This run uses the IHP SG13G2 PDK with a modified .lib file. The gates' delay, capacitance and power values were changed, so the results differ from those of the original IHP SG13G2. The other PDK files (.lef, .gds, wire RC) are unchanged.

`src/rtl/alu_stage.sv`:
```
// rtl/alu_stage.sv - multi-cycle ALU stage: capture, load A, load shifted B, execute, write back
module alu_stage (
  input  logic       clk,
  input  logic       reset,
  input  logic       start,
  input  logic [1:0] op,
  input  logic [1:0] shift,
  input  logic [1:0] rn,
  input  logic [1:0] rm,
  input  logic [1:0] rd,
  input  logic [7:0] data_a,
  input  logic [7:0] data_b,
  output logic [1:0] rd_addr_a,
  output logic [1:0] rd_addr_b,
  output logic       ready,
  output logic       wr_en,
  output logic [1:0] wr_addr,
  output logic [7:0] wr_data,
  output logic       Z,
  output logic       N,
  output logic       V
);

  typedef enum logic [2:0] {
    S_IDLE   = 3'd0,
    S_LOAD_A = 3'd1,
    S_LOAD_B = 3'd2,
    S_EXEC   = 3'd3,
    S_WRITE  = 3'd4
  } state_t;

  localparam logic [1:0] OP_ADD = 2'b00;
  localparam logic [1:0] OP_SUB = 2'b01;
  localparam logic [1:0] OP_AND = 2'b10;
  localparam logic [1:0] OP_MVN = 2'b11;

  state_t     state_q, state_d;
  logic [1:0] op_q, op_d;
  logic [1:0] shift_q, shift_d;
  logic [1:0] rn_q, rn_d;
  logic [1:0] rm_q, rm_d;
  logic [1:0] rd_q, rd_d;
  logic [7:0] a_q, a_d;
  logic [7:0] b_q, b_d;
  logic [7:0] c_q, c_d;
  logic       z_q, z_d;
  logic       n_q, n_d;
  logic       v_q, v_d;
  logic [1:0] wa_hold_q, wa_hold_d;
  logic [7:0] wd_hold_q, wd_hold_d;

  logic [7:0] b_shifted;
  logic [7:0] alu_c;
  logic       alu_v;

  always_comb begin
    b_shifted = data_b;
    case (shift_q)
      2'b01:   b_shifted = {data_b[6:0], 1'b0};
      2'b10:   b_shifted = {1'b0, data_b[7:1]};
      2'b11:   b_shifted = {data_b[7], data_b[7:1]};
      default: b_shifted = data_b;
    endcase
  end

  // Overflow: operands of like sign (ADD) or unlike sign (SUB) yielding a result whose sign differs from A.
  always_comb begin
    alu_c = 8'h00;
    alu_v = 1'b0;
    case (op_q)
      OP_ADD: begin
        alu_c = a_q + b_q;
        alu_v = (a_q[7] == b_q[7]) && (alu_c[7] != a_q[7]);
      end
      OP_SUB: begin
        alu_c = a_q - b_q;
        alu_v = (a_q[7] != b_q[7]) && (alu_c[7] != a_q[7]);
      end
      OP_AND:  alu_c = a_q & b_q;
      OP_MVN:  alu_c = ~b_q;
      default: alu_c = 8'h00;
    endcase
  end

  always_comb begin
    state_d   = state_q;
    op_d      = op_q;
    shift_d   = shift_q;
    rn_d      = rn_q;
    rm_d      = rm_q;
    rd_d      = rd_q;
    a_d       = a_q;
    b_d       = b_q;
    c_d       = c_q;
    z_d       = z_q;
    n_d       = n_q;
    v_d       = v_q;
    wa_hold_d = wa_hold_q;
    wd_hold_d = wd_hold_q;
    case (state_q)
      S_IDLE: begin
        if (start) begin
          op_d    = op;
          shift_d = shift;
          rn_d    = rn;
          rm_d    = rm;
          rd_d    = rd;
          state_d = S_LOAD_A;
        end
      end
      S_LOAD_A: begin
        a_d     = data_a;
        state_d = S_LOAD_B;
      end
      S_LOAD_B: begin
        b_d     = b_shifted;
        state_d = S_EXEC;
      end
      S_EXEC: begin
        c_d     = alu_c;
        z_d     = (alu_c == 8'h00);
        n_d     = alu_c[7];
        v_d     = alu_v;
        state_d = S_WRITE;
      end
      S_WRITE: begin
        wa_hold_d = rd_q;
        wd_hold_d = c_q;
        state_d   = S_IDLE;
      end
      default: state_d = S_IDLE;
    endcase
  end

  always_ff @(posedge clk) begin
    if (reset) begin
      state_q   <= S_IDLE;
      op_q      <= 2'b00;
      shift_q   <= 2'b00;
      rn_q      <= 2'b00;
      rm_q      <= 2'b00;
      rd_q      <= 2'b00;
      a_q       <= 8'h00;
      b_q       <= 8'h00;
      c_q       <= 8'h00;
      z_q       <= 1'b0;
      n_q       <= 1'b0;
      v_q       <= 1'b0;
      wa_hold_q <= 2'b00;
      wd_hold_q <= 8'h00;
    end else begin
      state_q   <= state_d;
      op_q      <= op_d;
      shift_q   <= shift_d;
      rn_q      <= rn_d;
      rm_q      <= rm_d;
      rd_q      <= rd_d;
      a_q       <= a_d;
      b_q       <= b_d;
      c_q       <= c_d;
      z_q       <= z_d;
      n_q       <= n_d;
      v_q       <= v_d;
      wa_hold_q <= wa_hold_d;
      wd_hold_q <= wd_hold_d;
    end
  end

  // Write-back port shows the previous write outside WRITE, so a fresh C never leaks early.
  assign ready     = (state_q == S_IDLE);
  assign wr_en     = (state_q == S_WRITE);
  assign wr_addr   = wr_en ? rd_q : wa_hold_q;
  assign wr_data   = wr_en ? c_q  : wd_hold_q;
  assign rd_addr_a = rn_q;
  assign rd_addr_b = rm_q;
  assign Z         = z_q;
  assign N         = n_q;
  assign V         = v_q;

endmodule

```
`config.mk`:
```
export PLATFORM = ihp-sg13g2
export DESIGN_NAME = alu_stage
export DESIGN_NICKNAME = d
export VERILOG_FILES = /design/src/rtl/alu_stage.sv
export SDC_FILE = /design/constraint.sdc
export NUM_CORES = 1
export LEC_CHECK = 0
export ABC_AREA = 1
export BUFFER_PORTS_ARGS = -buffer_cell sg13g2_buf_2
export CORE_MARGIN = 20
export CORE_UTILIZATION = 39
export CTS_BUF_LIST = sg13g2_buf_8
export DETAILED_ROUTE_END_ITERATION = 8
export LIB_FILES = /design/modified/sg13g2_stdcell_typ_1p20V_25C.lib
export MAX_ROUTING_LAYER = Metal4
export SYNTH_ARGS = -nofsm -noshare
export SYNTH_HDL_FRONTEND = slang
export SYNTH_SLANG_ARGS = --single-unit
```
`constraint.sdc`:
```
create_clock -name clk -period 0.8 [get_ports clk]
set_input_delay 0.2 -clock clk [delete_from_list [all_inputs] [get_ports clk]]
set_output_delay 0.2 -clock clk [all_outputs]
set_load 0.01 [all_outputs]
```
`ihp-sg13g2_excerpts/config.mk`:
```
# Excerpt of ihp-sg13g2/config.mk
# The design's config.mk overrides what is set with ?=.
export DONT_USE_CELLS += \
sg13g2_lgcp_1 \
sg13g2_sighold \
sg13g2_slgcp_1 \
sg13g2_dfrbp_2
export IO_PLACER_V ?= Metal2
export IO_PLACER_H ?= Metal3
export MIN_ROUTING_LAYER    ?= Metal2
export MAX_ROUTING_LAYER    ?= Metal5
```
`ihp-sg13g2_excerpts/tech.lef`:
```
# Excerpt of ihp-sg13g2/lef/sg13g2_tech.lef
LAYER Metal1
  TYPE ROUTING ;
  DIRECTION HORIZONTAL ;
  PITCH 0.42 ;
  WIDTH 0.16 ;
END Metal1
LAYER Metal2
  TYPE ROUTING ;
  DIRECTION VERTICAL ;
  PITCH 0.48 ;
  WIDTH 0.20 ;
END Metal2
LAYER Metal3
  TYPE ROUTING ;
  DIRECTION HORIZONTAL ;
  PITCH 0.42 ;
  WIDTH 0.20 ;
END Metal3
LAYER Metal4
  TYPE ROUTING ;
  DIRECTION VERTICAL ;
  PITCH 0.48 ;
  WIDTH 0.20 ;
END Metal4
LAYER Metal5
  TYPE ROUTING ;
  DIRECTION HORIZONTAL ;
  PITCH 0.42 ;
  WIDTH 0.20 ;
END Metal5
# Excerpt of ihp-sg13g2/lef/sg13g2_stdcell.lef
SITE CoreSite
  CLASS CORE ;
  SIZE 0.48 BY 3.78 ;
END CoreSite
```
`ihp-sg13g2_excerpts/setRC.tcl`:
```
# Excerpt of ihp-sg13g2/setRC.tcl
# Resistance in kohm and capacitance in pF, per um of wire. Final timing uses extracted values instead.
set_layer_rc -layer Metal2 -resistance 2.53519E-03 -capacitance 1.69121E-04
set_layer_rc -layer Metal3 -resistance 1.54329E-03 -capacitance 1.82832E-04
set_layer_rc -layer Metal4 -resistance 6.31424E-04 -capacitance 1.66454E-04
set_layer_rc -layer Metal5 -resistance 6.84051E-04 -capacitance 8.57431E-05
set_wire_rc -signal -resistance 2.07259E-03 -capacitance 1.73072E-04
set_wire_rc -clock -resistance 2.48603E-03 -capacitance 1.44812E-04
```
`ihp-sg13g2_excerpts/modified/cells.lib`:
```
/* modified .lib (not the original values) */
/* An excerpt, not the whole library; the values are the modified ones that the flow read. It holds,
   for a selection of cell families, the type with the most instances after synthesis of the first
   run. It also covers part of the worst setup path after synthesis of the first run. Some of that
   path's arcs have their delay table, with only the index points near the path's slews and loads.
   Further tables are examples, with their first few index points only. Other cells, attributes and
   tables are omitted. */
/* /design/modified/sg13g2_stdcell_typ_1p20V_25C.lib (modified) */
library (sg13g2_stdcell_typ_1p20V_25C) {
  delay_model : table_lookup;
  capacitive_load_unit (1,pf);
  leakage_power_unit : "1pW";
  time_unit : "1ns";
  voltage_unit : "1V";
  nom_voltage : 1.2;
  power_lut_template (POWER_7x7ds1) {
    variable_1 : input_transition_time;
    variable_2 : total_output_net_capacitance;
  }
  lu_table_template (TIMING_DELAY_7x7ds1) {
    variable_1 : input_net_transition;
    variable_2 : total_output_net_capacitance;
  }
  power_lut_template (passive_POWER_7x1ds1) {
    variable_1 : input_transition_time;
  }
  cell (sg13g2_a21oi_1) {
    area : 9.072;
    cell_leakage_power : 61.8176;
    pin (Y) {
      direction : "output";
      function : "!((A1*A2)+B1)";
      internal_power () {
        related_pin : "B1";
        rise_power (POWER_7x7ds1) {
          index_1 ("0.0186, 0.0966, 0.174");
          index_2 ("0.001, 0.0234, 0.039");
          values ( \
            "0.00244731, 0.00293559, 0.00289055", \
            "0.00238244, 0.00266401, 0.00271643", \
            "0.00255049, 0.00258047, 0.00264541" \
          );
        }
      }
    }
    pin (A1) {
      direction : "input";
      capacitance : 0.00247141;
    }
    pin (A2) {
      direction : "input";
      capacitance : 0.00250058;
    }
    pin (B1) {
      direction : "input";
      capacitance : 0.0023602;
    }
  }
  cell (sg13g2_a21oi_2) {
    area : 14.5152;
    pin (Y) {
      direction : "output";
      function : "!((A1*A2)+B1)";
      timing () {
        related_pin : "A1";
        timing_sense : negative_unate;
        timing_type : combinational;
        cell_rise (TIMING_DELAY_7x7ds1) {
          index_1 ("0.0186, 0.0966, 0.174");
          index_2 ("0.001, 0.0468, 0.078");
          values ( \
            "0.0307362, 0.128534, 0.193681", \
            "0.0484545, 0.151843, 0.217321", \
            "0.0577725, 0.171375, 0.237677" \
          );
        }
      }
    }
    pin (A1) {
      direction : "input";
      capacitance : 0.00476669;
    }
    pin (A2) {
      direction : "input";
      capacitance : 0.00498583;
    }
    pin (B1) {
      direction : "input";
      capacitance : 0.00462489;
    }
  }
  cell (sg13g2_and2_1) {
    area : 9.072;
    cell_leakage_power : 127.977;
    pin (X) {
      direction : "output";
      function : "(A*B)";
      timing () {
        related_pin : "A";
        timing_sense : positive_unate;
        timing_type : combinational;
        cell_rise (TIMING_DELAY_7x7ds1) {
          index_1 ("0.0186, 0.0966, 0.174");
          index_2 ("0.001, 0.0234");
          values ( \
            "0.0590048, 0.120223", \
            "0.0876536, 0.149738", \
            "0.106454, 0.169274" \
          );
        }
      }
    }
    pin (A) {
      direction : "input";
      capacitance : 0.00233916;
    }
    pin (B) {
      direction : "input";
      capacitance : 0.00233323;
    }
  }
  cell (sg13g2_buf_1) {
    area : 7.2576;
    cell_leakage_power : 113.627;
    pin (X) {
      direction : "output";
      function : "A";
      timing () {
        related_pin : "A";
        timing_sense : positive_unate;
        timing_type : combinational;
        cell_rise (TIMING_DELAY_7x7ds1) {
          index_1 ("0.0186, 0.0966, 0.174");
          index_2 ("0.001, 0.0234, 0.039");
          values ( \
            "0.0402577, 0.0934052, 0.128702", \
            "0.0672092, 0.120875, 0.156229", \
            "0.0840683, 0.138331, 0.173618" \
          );
        }
      }
    }
    pin (A) {
      direction : "input";
      capacitance : 0.00194652;
    }
  }
  cell (sg13g2_dfrbpq_1) {
    area : 48.9888;
    cell_leakage_power : 367.572;
    pin (Q) {
      direction : "output";
      function : "IQ";
      timing () {
        related_pin : "CLK";
        timing_sense : non_unate;
        timing_type : rising_edge;
        cell_rise (TIMING_DELAY_7x7ds1) {
          index_1 ("0.0186, 0.0966");
          index_2 ("0.001, 0.0234");
          values ( \
            "0.134428, 0.190538", \
            "0.166739, 0.223344" \
          );
        }
      }
    }
    pin (CLK) {
      direction : "input";
      capacitance : 0.0025758;
      internal_power () {
        rise_power (passive_POWER_7x1ds1) {
          index_1 ("0.0186, 0.0966, 0.174");
          values ( \
            "0.0128143, 0.0123662, 0.0123968" \
          );
        }
      }
    }
    pin (D) {
      direction : "input";
      capacitance : 0.00132025;
    }
    pin (RESET_B) {
      direction : "input";
      capacitance : 0.00473059;
    }
    ff (IQ,IQN) {
      clear : "RESET_B'";
      clocked_on : "CLK";
      next_state : "D";
    }
  }
  cell (sg13g2_inv_1) {
    area : 5.4432;
    cell_leakage_power : 51.6626;
    pin (Y) {
      direction : "output";
      function : "!(A)";
      timing () {
        related_pin : "A";
        timing_sense : negative_unate;
        timing_type : combinational;
        cell_rise (TIMING_DELAY_7x7ds1) {
          index_1 ("0.0186, 0.0966, 0.174");
          index_2 ("0.001, 0.0234, 0.039");
          values ( \
            "0.0141896, 0.0585789, 0.0884145", \
            "0.027485, 0.0878915, 0.118916", \
            "0.0341269, 0.111111, 0.145754" \
          );
        }
      }
    }
    pin (A) {
      direction : "input";
      capacitance : 0.00275275;
    }
  }
  cell (sg13g2_nand2_1) {
    area : 7.2576;
    cell_leakage_power : 73.121;
    pin (Y) {
      direction : "output";
      function : "!(A*B)";
      internal_power () {
        related_pin : "B";
        rise_power (POWER_7x7ds1) {
          index_1 ("0.0186, 0.0966");
          index_2 ("0.001, 0.0234, 0.039");
          values ( \
            "0.00372121, 0.00400267, 0.00395558", \
            "0.00343019, 0.00374298, 0.00375289" \
          );
        }
      }
    }
    pin (A) {
      direction : "input";
      capacitance : 0.00279935;
    }
    pin (B) {
      direction : "input";
      capacitance : 0.00288878;
    }
  }
  cell (sg13g2_nand3_1) {
    area : 9.072;
    pin (Y) {
      direction : "output";
      function : "!(A*B*C)";
      timing () {
        related_pin : "A";
        timing_sense : negative_unate;
        timing_type : combinational;
        cell_rise (TIMING_DELAY_7x7ds1) {
          index_1 ("0.0186, 0.0966");
          index_2 ("0.001, 0.0234");
          values ( \
            "0.0163959, 0.0572078", \
            "0.0315483, 0.0847155" \
          );
        }
      }
    }
    pin (A) {
      direction : "input";
      capacitance : 0.00279338;
    }
    pin (B) {
      direction : "input";
      capacitance : 0.00291921;
    }
    pin (C) {
      direction : "input";
      capacitance : 0.00288979;
    }
  }
  cell (sg13g2_nor2_1) {
    area : 7.2576;
    cell_leakage_power : 63.0219;
    pin (Y) {
      direction : "output";
      function : "!(A+B)";
      timing () {
        related_pin : "A";
        timing_sense : negative_unate;
        timing_type : combinational;
        cell_rise (TIMING_DELAY_7x7ds1) {
          index_1 ("0.0186, 0.0966, 0.174");
          index_2 ("0.001, 0.0234, 0.039");
          values ( \
            "0.0369142, 0.152167, 0.231172", \
            "0.0577373, 0.179555, 0.258826", \
            "0.0690518, 0.203452, 0.283735" \
          );
        }
      }
    }
    pin (A) {
      direction : "input";
      capacitance : 0.0026758;
    }
    pin (B) {
      direction : "input";
      capacitance : 0.00256877;
    }
  }
  cell (sg13g2_o21ai_1) {
    area : 9.072;
    cell_leakage_power : 125.374;
    pin (Y) {
      direction : "output";
      function : "!((A1+A2)*B1)";
      timing () {
        related_pin : "A1";
        timing_sense : negative_unate;
        timing_type : combinational;
        cell_rise (TIMING_DELAY_7x7ds1) {
          index_1 ("0.0186, 0.0966");
          index_2 ("0.001, 0.0234");
          values ( \
            "0.0447838, 0.14983", \
            "0.0638834, 0.171541" \
          );
        }
      }
    }
    pin (A1) {
      direction : "input";
      capacitance : 0.00279839;
    }
    pin (A2) {
      direction : "input";
      capacitance : 0.0027727;
    }
    pin (B1) {
      direction : "input";
      capacitance : 0.00266399;
    }
  }
  cell (sg13g2_tiehi) {
    area : 7.2576;
    cell_leakage_power : 52.2595;
    pin (L_HI) {
      direction : "output";
      function : "1";
    }
  }
  cell (sg13g2_xor2_1) {
    area : 14.5152;
    cell_leakage_power : 131.22;
    pin (X) {
      direction : "output";
      function : "(A^B)";
      timing () {
        related_pin : "A";
        timing_sense : non_unate;
        timing_type : combinational;
        cell_rise (TIMING_DELAY_7x7ds1) {
          index_1 ("0.0186, 0.0966");
          index_2 ("0.001, 0.0234, 0.039");
          values ( \
            "0.0346485, 0.112494, 0.165809", \
            "0.0515304, 0.132023, 0.185512" \
          );
        }
      }
    }
    pin (A) {
      direction : "input";
      capacitance : 0.00626234;
    }
    pin (B) {
      direction : "input";
      capacitance : 0.00559781;
    }
  }
}
```
The following results are with the modified .lib, not the original.
-- Yosys cells after proc, flatten, opt, wreduce, memory -nomap -nowiden
Cells that the tools add are included.
W data, S select, Z words.
- word-level logic and storage cells: 46
- bits of input ports: 29
- bits in registers: 50
- output and inout bits: 19
- $add $sub $neg: 2
- mux-type cells: 7
- bitwise gates (word level): 2
- reduce and logical (&&, ||, !) cells: 6
- eq/ne operators: 15
- operator list (cell ; count):
    $pmux W8 S4 ; 1
    $pmux W8 S3 ; 1
    $pmux W3 S4 ; 1
    $add A8 B8 Y8 ; 1
    $and A8 B8 Y8 ; 1
    $eq A2 B2 Y1 const B ; 4
    $logic_not A8 Y1 ; 1
    $mux W8 ; 1
    $not A8 Y8 ; 1
    $sub A8 B8 Y8 ; 1
    $eq A3 B2 Y1 const B ; 2
    $eq A2 B1 Y1 const B ; 2
    $eq A3 B1 Y1 const B ; 1
    $eq A3 B3 Y1 const B ; 1
    $logic_not A3 Y1 ; 1
    $mux W3 ; 1
    $ne A1 B1 Y1 ; 3
    $logic_and A1 B1 Y1 ; 2
    $logic_not A2 Y1 ; 1
    $mux W2 ; 1
    $ne A2 B2 Y1 const B ; 1
    $pmux W1 S2 ; 1
    $reduce_and A2 Y1 ; 1
    $eq A1 B1 Y1 ; 1

-- Logic depth before layout (Yosys ltp)
Gate-level depths: netlist of the first run.
- word-level depth: 4
- depth in mapped cells: 20
- depth with buffers taken out: 20

-- Least setup slack after synthesis of the first run
No wires, ideal clock.
- path type: reg-to-reg
- start: register b_q[0]
- end: register z_q, in the netlist Z
- required time: 0.698 ns
- setup time: 0.102 ns
- arrival time: 0.749 ns
- period minus slack after synthesis: 0.851 ns
- setup slack: -0.051 ns
- buffers on the path: 0
- cell stages (with the launch flop): 17
- cell sequence: dfrbpq_1 -> nand2_2 -> o21ai_1 -> nand2_2 -> nand2_1 -> nand2_2 -> nand2_2 -> nand2_2 -> nand2_1 -> nand2_2 -> nand2_2 -> nand2_2 -> nand3_1 -> nand3b_1 -> nor2_1 -> nand2_1 -> a21oi_2
- word-level cells in the longest chain between the ends: 3
- elaborated cells between the ends (all ways): 6
- classes of those cells: add/sub: 2; mux: 1; bitwise: 2; reduce/logical: 1
- RTL lines (what ; RTL line ; RTL):
    start: declaration ; 44 ; logic [7:0] b_q, b_d;
    start signal: assignment ; 144 ; b_q <= 8'h00;
    start signal: assignment ; 159 ; b_q <= b_d;
    $sub A8 B8 Y8, or another cell as far along ; 76 ; alu_c = a_q - b_q;
    $pmux W8 S4 * ; 70 ; case (op_q)
    $logic_not A8 Y1 * ; 121 ; z_d = (alu_c == 8'h00);
    end signal: assignment ; 161 ; z_q <= z_d;
    end: declaration ; 46 ; logic z_q, z_d;
Mark *: on every way between the ends. The rest lies on a longest branch, timed or not.
A chain may end at the register's enable or synchronous reset.

-- Final worst setup path of the first run
Ends and elaborated chain as after synthesis.

-- Use of the excerpt's cells after synthesis of the first run
- cells by type (cell ; count ; area (um^2)):
    nand2_1 ; 74 ; 537.1
    inv_1 ; 66 ; 359.3
    dfrbpq_1 ; 49 ; 2400.5
    a21oi_1 ; 45 ; 408.2
    o21ai_1 ; 45 ; 408.2
    nand3_1 ; 22 ; 199.6
    buf_1 ; 12 ; 87.1
    nor2_1 ; 11 ; 79.8
    xor2_1 ; 5 ; 72.6
    a21oi_2 ; 1 ; 14.5
    and2_1 ; 1 ; 9.1
    tiehi ; 1 ; 7.3
    types not in the excerpt (14) ; 58 ; 674.8
    total ; 390 ; 5258.0

-- Slew, load and delay along the worst setup path after synthesis of the first run
No wires, ideal clock.
- path type: reg-to-reg
- clock arrival at the launching flip-flop: 0.0000 ns
- arcs (cell ; timing arc ; edges ; slew at the input (ns) ; fanout ; load capacitance (pF) ; cell delay (ns)):
    dfrbpq_1 ; CLK -> Q ; rise -> rise ; 0.0000 ; 4 ; 0.0177 ; 0.1684
    nand2_2 ; A -> Y ; rise -> fall ; 0.0697 ; 4 ; 0.0104 ; 0.0416
    o21ai_1 ; A1 -> Y ; fall -> rise ; 0.0330 ; 2 ; 0.0077 ; 0.0800
    nand2_2 ; A -> Y ; rise -> fall ; 0.0754 ; 3 ; 0.0083 ; 0.0394
    nand2_1 ; A -> Y ; fall -> rise ; 0.0300 ; 1 ; 0.0055 ; 0.0252
    nand2_2 ; A -> Y ; rise -> fall ; 0.0252 ; 3 ; 0.0106 ; 0.0326
    nand2_2 ; A -> Y ; fall -> rise ; 0.0300 ; 1 ; 0.0055 ; 0.0192
    nand2_2 ; A -> Y ; rise -> fall ; 0.0195 ; 3 ; 0.0083 ; 0.0282
    nand2_1 ; A -> Y ; fall -> rise ; 0.0270 ; 1 ; 0.0055 ; 0.0246
    nand2_2 ; A -> Y ; rise -> fall ; 0.0252 ; 3 ; 0.0108 ; 0.0330
    nand2_2 ; A -> Y ; fall -> rise ; 0.0325 ; 1 ; 0.0055 ; 0.0196
    nand2_2 ; A -> Y ; rise -> fall ; 0.0195 ; 3 ; 0.0108 ; 0.0318
    nand3_1 ; A -> Y ; fall -> rise ; 0.0289 ; 1 ; 0.0030 ; 0.0222
    nand3b_1 ; C -> Y ; rise -> fall ; 0.0272 ; 2 ; 0.0055 ; 0.0580
    nor2_1 ; A -> Y ; fall -> rise ; 0.0468 ; 1 ; 0.0030 ; 0.0550
    nand2_1 ; B -> Y ; rise -> fall ; 0.0408 ; 1 ; 0.0048 ; 0.0374
    a21oi_2 ; A1 -> Y ; fall -> rise ; 0.0274 ; 1 ; 0.0013 ; 0.0334
- arrival time: 0.7494 ns
- required time: 0.6980 ns
- setup slack: -0.0515 ns

The following results are with the modified .lib, not the original.
==> results.md, run 1 <==
Run status:
- The run finished, with violations left.
- The final reports fail on setup timing.

Floorplan:
- The total area inside the core boundary comes to ~13,000 µm².
- From left edge to right edge, the die measures between 150 and 200 µm.
- The die height is 156 µm.
- The starting density of the core is 40.1%.
- The cell row count is 30.
- The number of placed I/O pins is between 40 and 50.
- The die footprint is roughly 24,000 µm².
- The inserted tap cell count is 0.

Clock network:
- The clock root buffer master is buf_8.
- The number of clock buffers added by TritonCTS is 9.
- The worst-case clock buffer depth is 2.
- TritonCTS built the clock tree.
- The later-pin clock latency in the skew report is 130 ps.
- The number of clock sinks seen by CTS is 49.
- CTS built an H-tree with a depth of 3.
- The clock-pin transition on the worst setup and hold timing paths is roughly 20 ps.
- The number of hold buffers added after CTS is 0.

Yosys:
- Counting flops and latches in the post-synthesis netlist gives a little under 50.
- The mean instance size in the synthesized netlist is 13.5 µm².
- Summed over its instances, the top area cell type makes up 45.7% of the synthesized netlist area.
- After synthesis, flip-flops and latches occupy a little under half of the total area.
- After synthesis, the cell types taking the most area are dfrbpq_1 (46%), nand2_1 (10%), a21oi_1 (7.8%).
- Summing the areas of all compound-gate instances in the mapped netlist gives 19.4% of the synthesized area.
- The cell area that synthesis handed to floorplanning was between 5000 and 6000 µm².
- In the synthesized netlist the dominant register cell turns out to be dfrbpq_1.
- The post-synthesis simple-gate area fraction is 23.3%.
- The share of synthesized area spent on multiplexers is 0%.
- The number of warnings issued by yosys is 1.
- By instance count, the leading cell after synthesis is nand2_1.
- The cell accounting for the most synthesized area is dfrbpq_1.
- After Yosys synthesis, XOR and XNOR cells account for 2.21% of the synthesized area.
- Counting every instance in the synthesized netlist gives 390.
- The main combinational cell family by area after synthesis is simple AND/OR/NAND/NOR gates.
- After synthesis, the most frequently instantiated cells are nand2_1 (74), inv_1 (66), dfrbpq_1 (49).
- Counting distinct cell types in the post-synthesis netlist gives 26.

Timing:
- The max-fanout violation count is 0.
- The final-layout setup total negative slack is -1140 ps.
- The share of the clock period used by the worst path is 117%.
- The worst pin sits at a relative slew slack of 91.4%.
- The count of final setup violators is 18.
- The tightest hold path in the finished design has a slack of 188 ps.
- The max-slew violation total from the final report is 0.
- In the post-route analysis, the smallest setup slack over all paths is -138 ps.
- The number of failing hold endpoints at the final stage came to 0.
- Between clock sinks in the finished design, the worst skew comes to 3.11 ps.
- The final critical path time including I/O delays and setup is 938 ps.
- The transition at the pin with the smallest max-transition slack is 216 ps.
- The achievable frequency is 1070 MHz.
- Setup repair after global routing could not meet its margin everywhere.

Place:
- Once detailed placement completed, the half-perimeter wirelength came to 8.22 mm.
- The number of instances in the placed design is between 500 and 600.
- Port buffering added between 40 and 50 buffers.
- The instance area after placement is 6380 µm².
- The final weighted congestion in routability-driven placement is 0.605.

Layout:
- The count of cells in the finished layout, fillers not included, comes to 584.
- In the final layout, the share of cells above drive strength 1 is 26.5%.
- The area used by multi-input combinational logic is 2530 µm².
- For this run, the post-layout net count is slightly above 600.
- The layout has 795 filler cells.
- The sequential cell area is around 2400 µm².
- The relative area change from synthesis to final layout is 39.5%.
- The post-route standard cell area excluding fillers is 7340 µm².
- The repair_antennas step left the layout with diodes totalling 0.

Critical path:
- The master of the slowest instance on the critical path is dfrbpq_2.
- The critical path runs through a total of 15 cells.
- The critical path contains buffers and inverters numbering 2 combined.
- Along the worst path, the maximum fanout reaches 3.
- The gate family responsible for the most delay along the worst path is simple AND/OR/NAND/NOR gates.
- For this run, the slowest stage of the critical path takes 160 ps.
- The signal on the critical path passes through buf_2, nand2_2, nand2_2, nand2_2, nand2_2, nand2_2, o21ai_1, inv_1, a221oi_1, nand2_1, nor2_2, nand2_1, nor2_2, nand2_1, a21oi_2.
- For the worst flop-to-flop path, the logic depth is 15.
- The worst setup path is launched from a flip-flop.
- The arrival time at the worst endpoint is 970 ps.
- The critical path start-end classification is flip-flop to flip-flop.
- The endpoint type of the worst setup path is a flip-flop.
- The data required time of the critical path is 830 ps.
- The most frequent cell on the critical path is nand2_2.

Routing:
- The total wire length after detailed routing is 10.8 mm.
- The number of DRC violations after detailed-routing iteration 0 is 121.
- For this block, the via count after detailed routing is around 2,900.
- The DRC violations left is 0.
- Before antenna repair, the detailed router went through 4 iterations.
- Dividing the detail-routed wire length by the instance count gives 18.5 µm.
- The number of routed nets with antenna violations is 0.
- In the routed layout, each cell is associated on average with a via count of slightly below 5.

Pwr:
- Across the VDD grid, the largest voltage drop is 0.0151 V.
- Power spread over the standard cell area amounts to 929 nW/µm².
- The leakage power total is approximately 350 nW.

Global routing:
- The via count of the first global-routing pass came to 2,945.
- The global-route wire length before repair is ~17 mm.
- The pin count of the biggest net entering global routing is 9.
- The overall global routing resource usage is under 10%.
- The global-route congestion overflow total is 0.
- The number of antenna violations at the first check in global routing is 0.

Hold path:
- The class of the tightest hold or removal check is primary input to flip-flop.
- The count of cells along the worst hold path is 2.

Flow run:
- The number of violations of the max-capacitance limit is 0.
## final cells by class
cell class / count / area share (%)
inverters: 67 / 5.12
repair buffers: 144 / 19.3
clock buffers: 9 / 2.89
flip-flops and latches: 49 / 32.9
multi-input cells: 259 / 34.5
clock inverters: 7 / 0.519
tie cells: 49 / 4.85
## worst reg2reg max path, delay by kind of cell (launching register included)
family | cells | stage delay, ps
compound gates | 3 | 220
buf+inv | 2 | 100
flops | 1 | 160
simple gates | 10 | 360
## stage by stage
| stage | setup slack [ps] | total power [W] | utilization, % |
|---|---|---|---|
| floorplan | -39.5 | 0.00489 | - |
| global route | -232 | 0.00711 | 55.9 |
| global placement | -91.0 | 0.00519 | 48.7 |
| detailed placement | -112 | 0.00521 | 48.7 |
| finish | -138 | 0.00682 | 55.9 |
| CTS | -108 | 0.00680 | 53.6 |
## cell usage in the layout, fill, tap and decap left out
cell,count
buf_2,46
a21oi_1,42
nand2b_1,9
a21o_1,3
buf_1,80
nor2b_2,1
nand4_1,3
o21ai_1,45
nand2_1,38
nor2_1,6
buf_8,26
nor2_2,7
a21oi_2,4
inv_2,6
dfrbpq_1,43
a221oi_1,8
tiehi,49
xor2_1,5
nand3_1,22
inv_1,68
xnor2_1,3
a22oi_1,3
nand3b_1,1
and2_1,1
dfrbpq_2,6
nand2_2,57
buf_4,1
nor3_2,1
## flip-flops by register name (all words and copies together), names as in the netlist, 3 cells and up
| register | count |
|---|---|
| wd_hold_q | 8 |
| b_q | 8 |
| c_q | 8 |
| a_q | 8 |
| state_q | 3 |
## cell families (layout without fill, tap and decap cells)
logic type,Yosys count,in the layout
flops,49,49
other cells,1,49
simple gates,146,146
xor+xnor,8,8
compound gates,105,105
buf+inv,81,227
## where the power goes
group	total [W]	internal, W	switching [W]
combinational	0.00118	0.000593	0.000587
sequential	0.00414	0.00408	0.0000632
clock	0.00150	0.000897	0.000602
## worst paths after layout
| path | from | end | slack, ps |
|---|---|---|---|
| worst max-delay path | b_q[0] | Z | -140 |
| worst min-delay path | reset | wd_hold_q[2] | 190 |
| worst max register to register | b_q[0] | Z | -140 |
| worst min register to register | rd_addr_b[0] | rd_addr_b[0] | 220 |
## layer usage
layer	vias to the layer above	wire [µm]	global-route usage [%]	share of wire, %
Metal5	-	0	-	0
Metal3	47	4430	9.47	41
Metal4	0	357	0	3.3
Metal2	1219	6020	15.9	56
Metal1	1635	-	-	-
## repair_timing
| item | 4_1_cts | 5_1_grt |
|---|---|---|
| pin swaps | 8 | 13 |
| setup endpoints to repair | 16 | 37 |
| resized for setup | 38 | 41 |
| setup buffers | 26 | 19 |
Power figures use the tool's default switching activity.
==> run 2, diff against run 1 <==
CELL_PAD_IN_SITES_DETAIL_PLACEMENT = 0   (was default)
CELL_PAD_IN_SITES_GLOBAL_PLACEMENT = 1   (was default)
PLACE_DENSITY_LB_ADDON = 0.1   (was default)
The following results are with the modified .lib, not the original.
==> run 2 against run 1 <==
Net effect:
- the flow still finishes with violations (setup timing)
- combinational power fell by 3%
- register-to-register slack barely moved
- core utilization fell by 1.2 points
- total power fell by 0.62%
- highest routed layer unchanged
- global-route usage barely moved
- non-clock buffer count rose by 1
- critical endpoint unchanged
- final area fell by 2.1%
- sequential share of layout area rose by 0.74 points
==> results.md, run 2 (synthesized netlist as in run 1, its figures left out) <==
Run status:
- The run finished, with violations left.
- The checks that failed: setup timing.

Critical path:
- The worst register-to-register path ends at Z.
- The worst register-to-register path begins at b_q[2].
- The number of cells on the worst reg-to-reg path is 12.
- STA classifies the critical path endpoint as a flip-flop.
- The worst setup path startpoint is b_q[2].
- The worst setup path is launched from a flip-flop.
- The largest fanout on the critical path is 3.
- The data required time of the critical path is 830 ps.
- The setup path with the least slack is of type flip-flop to flip-flop.
- For flop-to-flop paths, the worst setup slack is -140 ps.
- STA puts the critical path data arrival time at about 970 ps.

Hold path:
- For hold timing, the worst endpoint is a_q[7].
- The origin of the worst min-delay path is data_a[7].
- The class of the tightest hold or removal check is primary input to flip-flop.
- Counting instances, the worst hold path has a depth of 3.

Pwr:
- The worst supply voltage drop on vdd is 0.0201 V.
- The proportion of power drawn by the clock network is 22.2%.
- Combinational cells account for 16.8% of the total power.
- The switching share of power is between 10% and 20%.
- The proportion of power drawn by flip-flops and latches is between 60% and 70%.
- For this design the ratio of total power to cell area is 943 nW/µm².
- The analysis attributes to cell leakage a power of 358 nW.
- The internal portion of total power is 0.00555 W.
- In this run the power spent charging and discharging nets is around 0.0012 W.

Timing:
- The max-fanout violation count is 0.
- The number of failing hold endpoints at the final stage is 0.
- The worst-case setup margin in the final layout is -138 ps.
- The clock arrives with 2.61 ps of skew.
- The share of the clock period used by the worst path is 117%.
- The max-slew violation total from the final report is 0.
- For the pin with the worst max-slew slack, the measured transition is 209 ps.
- The final critical path time including I/O delays and setup is 938 ps.
- The count of final setup violators is 16.
- The achievable frequency is 1070 MHz.
- Headroom to the max-slew limit came out at 91.7%.
- Hold is met by 210 ps.
- Setup repair after global routing could not meet its margin everywhere.

Floorplan:
- The die footprint is 24,400 µm².
- For this floorplan the total number of well-tap instances is 0.
- The number of placed I/O pins is 48.
- The initial utilization of the core area, before any placement, comes to approximately 40%.
- The region available for standard cell placement spans 13,100 µm².
- The cell row count is 30.
- The die outline width is 156 µm.
- The die height is 156 µm.

Routing:
- The total wire length after detailed routing is 10.4 mm.
- In the final routing, the length of wire on Metal2 measures about 5.6 mm.
- The detailed-routed wire length on Metal3 is 4.67 mm.
- The detailed-routing iteration count for the pre-antenna-repair pass is 4.
- Dividing the detail-routed wire length by the instance count gives 17.8 µm.
- Signal routing reaches up to Metal4.
- The DRC violations left is 0.
- The number of routed nets with antenna violations is 0.
- The total length of routed Metal4 wires is around 110 µm.
- The number of DRC violations after detailed-routing iteration 0 is ~130.
- The detailed-route vias per instance is 4.93.
- The vias after detailed routing is ~2,900.

Place:
- The number of instances in the placed design is roughly 540.
- The final weighted congestion in routability-driven placement is around 0.63.
- The number of buffers inserted by port buffering is 47.
- The worst slack at placement is -122 ps.
- The instance area after placement is 6420 µm².
- After legalization and detailed placement, the total HPWL measured 8.28 mm.

Clock network:
- After clock tree synthesis, the clock-pin slew on the worst setup and hold paths is around 20 ps.
- After clock tree synthesis, the flow added hold-fix buffers numbering 0.
- In this run the deepest clock path goes through 2 buffers.
- The number of clock sinks seen by CTS is 49.
- The clock root buffer master is buf_8.
- The number of buffers inserted during clock tree synthesis is 9.
- Clock latency on the worst-skew pair, taken at its later pin, is 130 ps.
- TritonCTS built the clock tree.
- The H-tree generated during clock tree synthesis spans 3 levels.

Global routing:
- The via count of the first global-routing pass was approximately 3,100.
- The overall global routing resource usage is 8.57%.
- The global-route wire length before repair is between 15 and 20 mm.
- Entering global routing, the biggest net connects 9 pins.
- The global-route congestion overflow total is 0.
- The number of antenna violations at the first check in global routing came to 0.

Layout:
- The commonest non-fill, non-tap cell in the layout is buf_1.
- The relative area change from synthesis to final layout is 36.6%.
- The sequential cell area is 2410 µm².
- The post-route standard cell area excluding fillers is 7180 µm².
- The repair_antennas step left the layout with diodes totalling 0.
- At the end of the flow, the number of nets in the layout was 609.
- Cells with a size suffix above 1 make up between 20 and 25% of the layout.
- Fill cells in the final layout number 811.
- In the layout the commonest cells are buf_1 (79), inv_1 (70), buf_2 (56), tiehi (49), nand2_1 (48).
- The area used by multi-input combinational logic is 2480 µm².
- For this run, the number of standard cells in the final layout without fillers is 585.

Flow run:
- Max-cap violations in this run came to 0.
run 2: per-stage QoR:
step                      setup TNS [ps]  util [%]  total power [W]
after floorplan                    -69.9         -          0.00489
after global placement              -390      48.9          0.00521
after detailed placement            -427      48.9          0.00522
after CTS                          -1310      53.8          0.00677
after global routing               -2380      54.7          0.00706
final                              -1320      54.7          0.00678
run 2: worst max-delay path: stages (launching register included):
cell and delay [ps]:
dfrbpq_1 160, xor2_1 100, buf_1 80, nand3_1 50, nand3_1 30, nand4_1 80, nor3_2 90, nand2_1 40
nor2_1 50, nand2_1 40, nor2_2 50, nand2_2 30, a21oi_2 30
run 2: worst max path at each step:
| stage | to | slack, ps | cells after the start |
|---|---|---|---|
| floorplan | Z | -40 | 17 |
| global placement | Z | -110 | 19 |
| detailed placement | Z | -120 | 19 |
| CTS | Z | -120 | 19 |
| global route | Z | -210 | 15 |
| finish | Z | -140 | 12 |
run 2: repair_timing:
action,in CTS,in global routing
endpoints found under the setup margin,17,40
pin swaps,17,16
resized for setup,24,33
setup buffers,33,14
run 2: final cells by class:
| type | count | area share (%) |
|---|---|---|
| inverter | 67 | 5.18 |
| clock inverter | 7 | 0.531 |
| timing repair buffer | 145 | 18.2 |
| clock buffer | 9 | 2.96 |
| tie | 49 | 4.95 |
| multi-input combinational | 259 | 34.6 |
| sequential | 49 | 33.6 |
run 2: layer usage:
metal	up-vias	track usage (%)
Metal4	0	0
Metal5	-	-
Metal3	25	10.0
Metal1	1640	-
Metal2	1217	15.2
run 2: power groups by stage:
stage,clock network (W),registers (W),logic (W)
2_1_floorplan,0,0.00416,0.000731
3_3_place_gp,0,0.00416,0.00106
3_5_place_dp,0,0.00416,0.00106
4_1_cts,0.00155,0.00413,0.00109
5_1_grt,0.00164,0.00414,0.00128
6_report,0.00150,0.00413,0.00114
==> run 3, diff against run 2 <==
CTS_CLUSTER_SIZE = 4   (was default)
clock period = 0.9 ns   (was 0.8 ns; I/O delays follow)
The following results are with the modified .lib, not the original.
==> run 3 against run 2 <==
Net effect:
- the run still ends with setup timing unresolved
- final area fell by 3.7%
- clock power decreased by 11%
- worst hold slack better by 13 ps
- sequential power shrank 11%
- routed wire length is 2.2% lower
- via count decreased by 3.6%
- highest routed layer unchanged
==> results.md, run 3 (synthesized netlist as in run 1, its figures left out) <==
Layout:
- Relative to the synthesized area, the layout overhead comes to 31.6%.
- In the layout the commonest cells are inv_1 (70), buf_1 (62), buf_2 (52), nand2_1 (51), tiehi (49).
- The repair_antennas step left the layout with diodes totalling 0.
- The share of post-route cells with drive strength above 1 is 23.2%.
- The number of nets at the end of the flow is 584.
- The commonest non-fill, non-tap cell in the layout is inv_1.
- Measured on the finished design, the core utilization comes to 52.7%.

Clock network:
- The clock root buffer master is buf_8.
- The number of hold buffers added after CTS is 0.
- Clock-pin slew was measured on the worst setup and hold paths at about 20 ps.
- The H-tree depth is 3.
- The worst-case clock buffer depth is 2.
- The number of buffers inserted during clock tree synthesis is 9.
- The number of clock sinks seen by CTS is 49.
- The later-pin clock latency in the skew report is 130 ps.
- TritonCTS built the clock tree.

Timing:
- After layout, the worst setup slack is -13.2 ps.
- Setup repair after global routing could not meet its margin everywhere.
- The achievable frequency is 1100 MHz.
- For the pin with the worst max-slew slack, the measured transition is 223 ps.
- Setup total negative slack on the finished layout was measured at -15.1 ps.
- Of the available clock period, the critical path in the final layout requires 101%.
- The worst path in the final design needs a cycle of 913 ps, including I/O delays and setup.
- Across the routed clock network, the largest skew measured is 2.45 ps.
- The count of final setup violators is 3.
- The number of failing hold endpoints at the final stage was 0.
- In this run the tightest slew margin relative to its limit is 91.1%.
- The max-slew violation total from the final report is 0.
- The max-fanout violation count was 0.

Routing:
- The detailed-route wire length per cell is 18.2 µm.
- Once detail routing completed, the nets flagged for antenna violations numbered 0.
- The first routing iteration left 93 violations.
- The detailed-routing iteration count for the pre-antenna-repair pass is 4.
- The vias after detailed routing is 2,777.
- The routed design has 10.2 mm of wire.
- The DRC violations left is 0.
- Using the TritonRoute via totals, the vias-per-cell ratio works out to ~5.0.

Floorplan:
- The starting density of the core is between 40% and 50%.
- In this run the standard cell core region covers 13,100 µm².
- From bottom edge to top edge, the die measures ~160 µm.
- The die footprint is 24,400 µm².
- 48 I/O pins were placed.
- During tapcell insertion the tool placed 0 well taps.
- The die is 156 µm wide.
- The floorplan has 30 rows.

Critical path:
- Data on the critical path arrives at its endpoint at roughly 950 ps.
- STA classifies the critical path startpoint as a flip-flop.
- The critical path goes through xnor2_1, nand2_2, nand2_2, nand2_2, nand2_2, nand2_2, nand2_2, nand2_2, nand2_2, nand2_2, nand2_2, nand2_2, a21oi_1, nor2_2, nor2_2, nand2_1, a21oi_2.
- Along the worst path, the maximum fanout reaches 4.
- On the critical path, the stage with the largest delay is an instance of dfrbpq_2.
- The most numerous cell type found on the critical path is nand2_2.
- The number of buffers and inverters on the critical path is 0.
- The endpoint type of the worst setup path is a flip-flop.
- The critical path is of the flip-flop to flip-flop type.
- In this design, the stage delay of the slowest critical-path cell is 180 ps.
- Among cell families on the critical path, the largest total delay comes from simple AND/OR/NAND/NOR gates.
- The data required time of the critical path is 930 ps.

Place:
- Buffers placed on the I/O ports in this run total 47.
- The final weighted congestion in routability-driven placement is 0.628.
- Summed over all nets, the half-perimeter wirelength after detailed placement is 8.17 mm.
- OpenSTA, run right after detailed placement, puts the worst setup slack at -30.9 ps.

Run status:
- The checks that failed: setup timing.
- The flow ran to the end, but the final reports show violations.

Pwr:
- In this run the power density over the cells is a little under 900 nW/µm².
- VDD sags by at most 0.0117 V.
- Summed over all cells, the static leakage comes to 370 nW.

Global routing:
- The global-route congestion overflow total is 0.
- The global-route Metal3 utilization is 9.63%.
- Global routing used 8.04% of the available tracks.
- The via count of the first global-routing pass was 2,810.
- The number of antenna violations at the first check in global routing is 0.
- Global routing consumed, on the Metal4 layer, 0% of the routing resources.
- The global-route wire length before repair is 15.9 mm.
- The global-route layer with the greatest usage is Metal2.
- The Metal2 usage in global routing is 14.0%.
- The pin count of the biggest net entering global routing is 9.

Flow run:
- The number of violations of the max-capacitance limit is 0.

Hold path:
- The class of the tightest hold or removal check is flip-flop to flip-flop.
==> run 3: worst min-delay path, cell delays in order, from the launching register on <==
cell and delay (ps):
dfrbpq_1 150, inv_1 20, a21oi_1 30
==> run 3: through the flow <==
stage          area, µm²  hold slack (ps)  cells  total power [W]
3_3_place_gp        6330              216    528          0.00462
3_5_place_dp        6330              218    528          0.00462
6_report            6920              223    560          0.00598
5_1_grt             6920              229    560          0.00623
2_1_floorplan       5610              211    438          0.00434
4_1_cts             6700              225    546          0.00600
==> run 3: path summary, 6_finish.rpt <==
kind	start	endpoint	slack (ps)	depth (start not counted)
worst max-delay path	b_q[1]	Z	-10	17
worst min-delay path	rd_addr_a[1]	rd_addr_a[1]	220	2
worst max register to register	b_q[1]	Z	-10	17
worst min register to register	rd_addr_a[1]	rd_addr_a[1]	220	2
==> run 3: layer usage <==
layer   wire length [µm]  part of all wire [%]  vias to the layer above
Metal5                 0                     0                        -
Metal4               100                  0.98                        0
Metal3              4600                    45                       23
Metal2              5470                    54                     1161
Metal1                 -                     -                     1593
==> run 3: power by group <==
| group | internal, W | switching (W) | total, W |
|---|---|---|---|
| clock | 0.000797 | 0.000535 | 0.00133 |
| sequential | 0.00362 | 0.0000593 | 0.00368 |
| combinational | 0.000480 | 0.000487 | 0.000967 |
| total | 0.00490 | 0.00108 | 0.00598 |
==> run 3: final cells by class <==
type,instances,area [µm²]
Fill cell,818,6200
Multi-Input combinational cell,259,2470
Sequential cell,49,2410
Timing Repair Buffer,120,1060
Inverter,67,372
Tie cell,49,356
Clock buffer,9,212
Clock inverter,7,38.1
==> run 3: what timing repair did <==
| item | CTS | global route |
|---|---|---|
| setup endpoints to repair | 14 | 15 |
| pin swaps | 10 | 12 |
| setup buffers | 2 | 15 |
| gates resized for setup | 29 | 19 |
